--- src/rtl/ttl153_bus_arbiter.sv ---
// Round-robin arbiter for four bus sources driving a dual 4-to-1 selector.
// Switching is break-before-make: the strobe drops before sel moves, and sel settles a cycle before the strobe.
module ttl153_bus_arbiter #(
    parameter int HOLD_W   = 4,
    parameter int MAX_HOLD = 8
) (
    input  logic       clk,
    input  logic       reset_n,
    input  logic [3:0] req,
    output logic [1:0] sel,
    output logic       enable_n,
    output logic [3:0] grant,
    output logic       busy,
    output logic       timeout
);

    typedef enum logic [1:0] {
        IDLE  = 2'd0,
        SETUP = 2'd1,
        GRANT = 2'd2
    } state_t;

    localparam bit                TIMEOUT_EN = (MAX_HOLD != 0);
    localparam logic [HOLD_W-1:0] HOLD_LIM   = HOLD_W'(TIMEOUT_EN ? MAX_HOLD - 1 : 0);

    state_t            state_q;
    logic [HOLD_W-1:0] hold_q;
    logic [1:0]        last_q;
    logic [1:0]        win_d;
    logic [3:0]        rot_req;

    // rot_req[gi] is the request sitting gi+1 places after the last winner
    for (genvar gi = 0; gi < 4; gi++) begin : g_rot
        assign rot_req[gi] = req[last_q + 2'(gi + 1)];
    end

    always_comb begin
        win_d = last_q;
        for (int i = 3; i >= 0; i--) begin
            if (rot_req[i]) begin
                win_d = last_q + 2'(i + 1);
            end
        end
    end

    always_ff @(posedge clk or negedge reset_n) begin
        if (!reset_n) begin
            state_q  <= IDLE;
            hold_q   <= '0;
            last_q   <= 2'd3;
            sel      <= 2'd0;
            enable_n <= 1'b1;
            grant    <= 4'b0000;
            busy     <= 1'b0;
            timeout  <= 1'b0;
        end else begin
            timeout <= 1'b0;
            case (state_q)
                IDLE: begin
                    if (|req) begin
                        sel     <= win_d;
                        busy    <= 1'b1;
                        state_q <= SETUP;
                    end
                end
                SETUP: begin
                    if (req[sel]) begin
                        state_q  <= GRANT;
                        enable_n <= 1'b0;
                        grant    <= 4'b0001 << sel;
                        last_q   <= sel;
                        hold_q   <= '0;
                    end else begin
                        // requester gave up before the strobe: no grant, rotation untouched
                        state_q <= IDLE;
                        busy    <= 1'b0;
                    end
                end
                GRANT: begin
                    if (!req[sel] || (TIMEOUT_EN && hold_q == HOLD_LIM)) begin
                        state_q  <= IDLE;
                        enable_n <= 1'b1;
                        grant    <= 4'b0000;
                        busy     <= 1'b0;
                        timeout  <= req[sel];
                    end
                    if (hold_q != '1) begin
                        hold_q <= hold_q + 1'b1;
                    end
                end
                default: begin
                    state_q  <= IDLE;
                    enable_n <= 1'b1;
                    grant    <= 4'b0000;
                    busy     <= 1'b0;
                end
            endcase
        end
    end

endmodule

--- config.mk ---
export PLATFORM = ihp-sg13g2
export DESIGN_NAME = ttl153_bus_arbiter
export DESIGN_NICKNAME = d
export VERILOG_FILES = /design/src/rtl/ttl153_bus_arbiter.sv
export SDC_FILE = /design/constraint.sdc
export NUM_CORES = 1
export LEC_CHECK = 0
export BUFFER_PORTS_ARGS = -buffer_cell sg13g2_buf_2
export CELL_PAD_IN_SITES_DETAIL_PLACEMENT = 0
export CELL_PAD_IN_SITES_GLOBAL_PLACEMENT = 1
export CORE_AREA = 22 22 85 88
export DETAILED_ROUTE_END_ITERATION = 10
export DIE_AREA = 0 0 107 110
export GPL_TIMING_DRIVEN = 0
export MAX_ROUTING_LAYER = Metal4
export PLACE_DENSITY_LB_ADDON = 0.1
export SYNTH_ARGS = -nofsm -noshare
export SYNTH_HDL_FRONTEND = slang
export SYNTH_SLANG_ARGS = --single-unit
--- constraint.sdc ---
create_clock -name clk -period 1.4 [get_ports clk]
set_input_delay 0.28 -clock clk [delete_from_list [all_inputs] [get_ports clk]]
set_output_delay 0.28 -clock clk [all_outputs]
set_load 0.1 [all_outputs]
==> metrics.md <==
| Metric | Value |
|---|---|
| Status | `finished clean` |
| CP arrival | `1300 ps` |
| PortBufs | `14` |
| Setup Crit Path Kind | `reg -> reg` |
| Post-Syn Area | `0.00153 sq mm` |
| Max-Cap Viols | `0` |
| Setup Buffers After CTS | `0` |
| Sinks on the clock net | `17` |
| CP max FO | `8` |
| Mean Syn Cell Area | `17.2 sq um` |
| Ports | `15` |
| Crit path required time | `1470 ps` |
| Final ANT Viol Nets | `0` |
| Share of cells above drive strength 1 | `18.4%` |
| RSZ-0062 raised after global routing | `false` |
| Pins over their fanout limit | `0` |
| Fmax | `0.810 GHz` |
| Seq cells post-synth | `17` |
| Power Total | `2080 uW` |
| Internal | `1280 uW` |
| CP Launch Type | `flop` |
| GR Util All Layers | `4.68%` |
| Simple-Gate Fraction of Synth Area | `24.0%` |
| Via density | `5.96` |
| VDD IR max | `6.74 mV` |
| Sequential power share | `50.8%` |
| Worst Hold Class | `in -> async` |
| Cell count after synthesis | `89` |
| H-tree depth | `2` |
| Place WS | `124 ps` |
| Syn-to-layout area delta | `13.8%` |
| Clock transition at the registers of the reported paths | `50 ps` |
| Worst-case clock buffer depth | `2` |
| CTS Root Cell | `buf_2` |
| Total stage count of the critical path | `6` |
| Post_cts resized | `0` |
| XOR/XNOR share of the synthesized area | `0%` |
| Core box area | `0.00404 sq mm` |
| Type of destination of the critical path | `flop` |
| Sw Ratio | `38.7%` |
| Vias post-DR | `679` |
| Worst Skew | `7.50 ps` |
| Minimum clock period | `1230 ps` |
| Worst-path cell chain | `mux4_1, and2_2, buf_8, buf_1, nor2_1, a21oi_1` |
| Pwr dens | `1200 mW/mm^2` |
| Drt drc | `0` |
| Switch Pwr | `805 uW` |
| Reg-to-Reg End | `last_q[0]` |
| Clock Latency Late Sink | `190 ps` |
| Setup tns final | `0 ps` |
| Per-cell routed wire length | `22.5 um` |
| Register-to-register setup slack | `170 ps` |
| Layout Nets | `119` |
| Initial DRT Pass Iterations | `4` |
| Worst setup path start | `sel[1]` |
| Largest family of logic cells by synthesized area | `simple AND/OR/NAND/NOR gates` |
| Synth top area share | `54.4%` |
| Cells on worst reg2reg path | `6` |
| Initial antenna violation count | `0` |
| Worst slew margin | `88.0%` |
| Cell at the slowest stage of the critical path | `mux4_1` |
| Area of the die | `0.0118 sq mm` |
| Slew @ Worst Pin | `302 ps` |
| Row count | `17` |
| Die width | `107 um` |
| CTS Hold Bufs | `0` |
| Final Hold Violating Endpoints | `0` |
| Post-synthesis compound-gate area fraction | `13.9%` |
| Final wirelength | `2.57 mm` |
| Pleak | `0.150 uW` |
| Cell Count Post-Placement | `106` |
| WP buf/inv | `2` |
| Initial Util | `37.9%` |
| Global-route wire length before repair | `4.16 mm` |
| Num CTS Buffers | `5` |
| GPL Wtd Cong | `0.626` |
| Number of standard cells in the final layout excluding fillers | `114` |
| Synthesized Nets | `95` |
| Tap Count | `0` |
| Worst setup margin | `166 ps` |
| Period Utilization, post-route | `88.2%` |
| Vias in the first global route | `697` |
| Comb pwr share | `40.2%` |
| Register area share after synthesis | `54.4%` |
| Count leader, synth | `dfrbpq_1` |
| Yosys top cell by area | `dfrbpq_1` |
| Post-synth top cells | `dfrbpq_1 (17), o21ai_1 (12), nor2_1 (9), a21oi_1 (7), inv_1 (7)` |
| Synth Flop Type | `dfrbpq_1` |
| Clock network fraction of design power | `9.0%` |
| Mux share of post-synthesis cell area | `3.68%` |
| Unique masters post-synth | `23` |
| HPWL Detailed | `1.92 mm` |
| Final Hold Slack | `271 ps` |
| Setup-failing EPs final | `0` |
| Slew Viols, Final | `0` |
| TritonCTS clock tree | `built` |
| Ranking of synthesized cells by area | `dfrbpq_1 (54%), o21ai_1 (7.1%), nor2_1 (4.3%), a21oi_1 (4.2%), nand3_1 (3.0%)` |
| Die height | `110 um` |
| Initial DRC Count | `22` |
| Slowest stage delay, CP | `350 ps` |
| # diodes | `0` |
| Synth warn | `1` |
| Largest net degree at the start of global routing | `9` |
| CP delay by family, top | `multiplexers` |
| Worst R2R Start | `sel[1]` |
| Remaining Overflow, GRT | `0` |
-- placed cells by master, fill, tap and decap left out, drive strengths merged, types with 2 or more instances in the layout --
master and n:
nor2b 4, a21o 2, dfrbpq 17, a21oi 7
nand2 4, buf 23, nand3 5, o21ai 12
and2 3, nor2 9, nand2b 4, nand3b 3
inv 10, nor3 3
-- power by group through the flow --
stage	logic [uW]	clock network [uW]	registers, uW
after floorplan	393	0	1340
after global placement	839	0	1070
after detailed placement	845	0	1070
after CTS	851	193	1060
after global routing	905	210	1080
final	837	188	1060
-- flip-flops by register name, summed over array words and instances (netlist names) --
name      flops
grant         4
hold_q        4
timeout       1
sel           2
last_q        2
enable_n      1
state_q       2
busy          1
-- through the flow --
step	utilization, %	cell area (sq um)
after floorplan	-	1530
after global placement	41.0	1660
after CTS	43.1	1740
after detailed placement	41.5	1680
final	43.1	1740
after global routing	43.1	1740
-- worst reg2reg max path, stage by stage, from the launching register on --
cell	delay (ps)
dfrbpq_1	280
mux4_1	350
and2_2	140
buf_8	80
buf_1	140
nor2_1	80
a21oi_1	40
-- per-layer routing --
metal / up-vias / track usage, % / routed length (um)
Metal3: 8 / 5.61 / 1220
Metal4: 0 / 0 / 38
Metal5: - / - / 0
Metal1: 372 / - / -
Metal2: 299 / 8.17 / 1310
-- cells by family after synthesis --
group / after synthesis
multiplexers: 2
AND/OR/NAND/NOR: 40
AO/OA/AOI/OAI: 22
flip-flops: 17
buffers and inverters: 8
-- final cells by class --
cell class | count | area [sq um]
inverter | 7 | 38.1
clock buffer | 5 | 45.4
sequential | 17 | 833
fill | 254 | 2300
timing repair buffer | 17 | 149
buffer | 1 | 23.6
multi-input combinational | 64 | 635
clock inverter | 3 | 16.3
-- worst max path at each step --
stage | to | slack [ps]
final | last_q[0] | 170
after floorplan | grant[0] | 70
after detailed placement | last_q[1] | 120
after CTS | last_q[0] | 140
after global placement | grant[0] | 280
after global routing | hold_q[1] | 30
(Power assumes the default switching activity.)
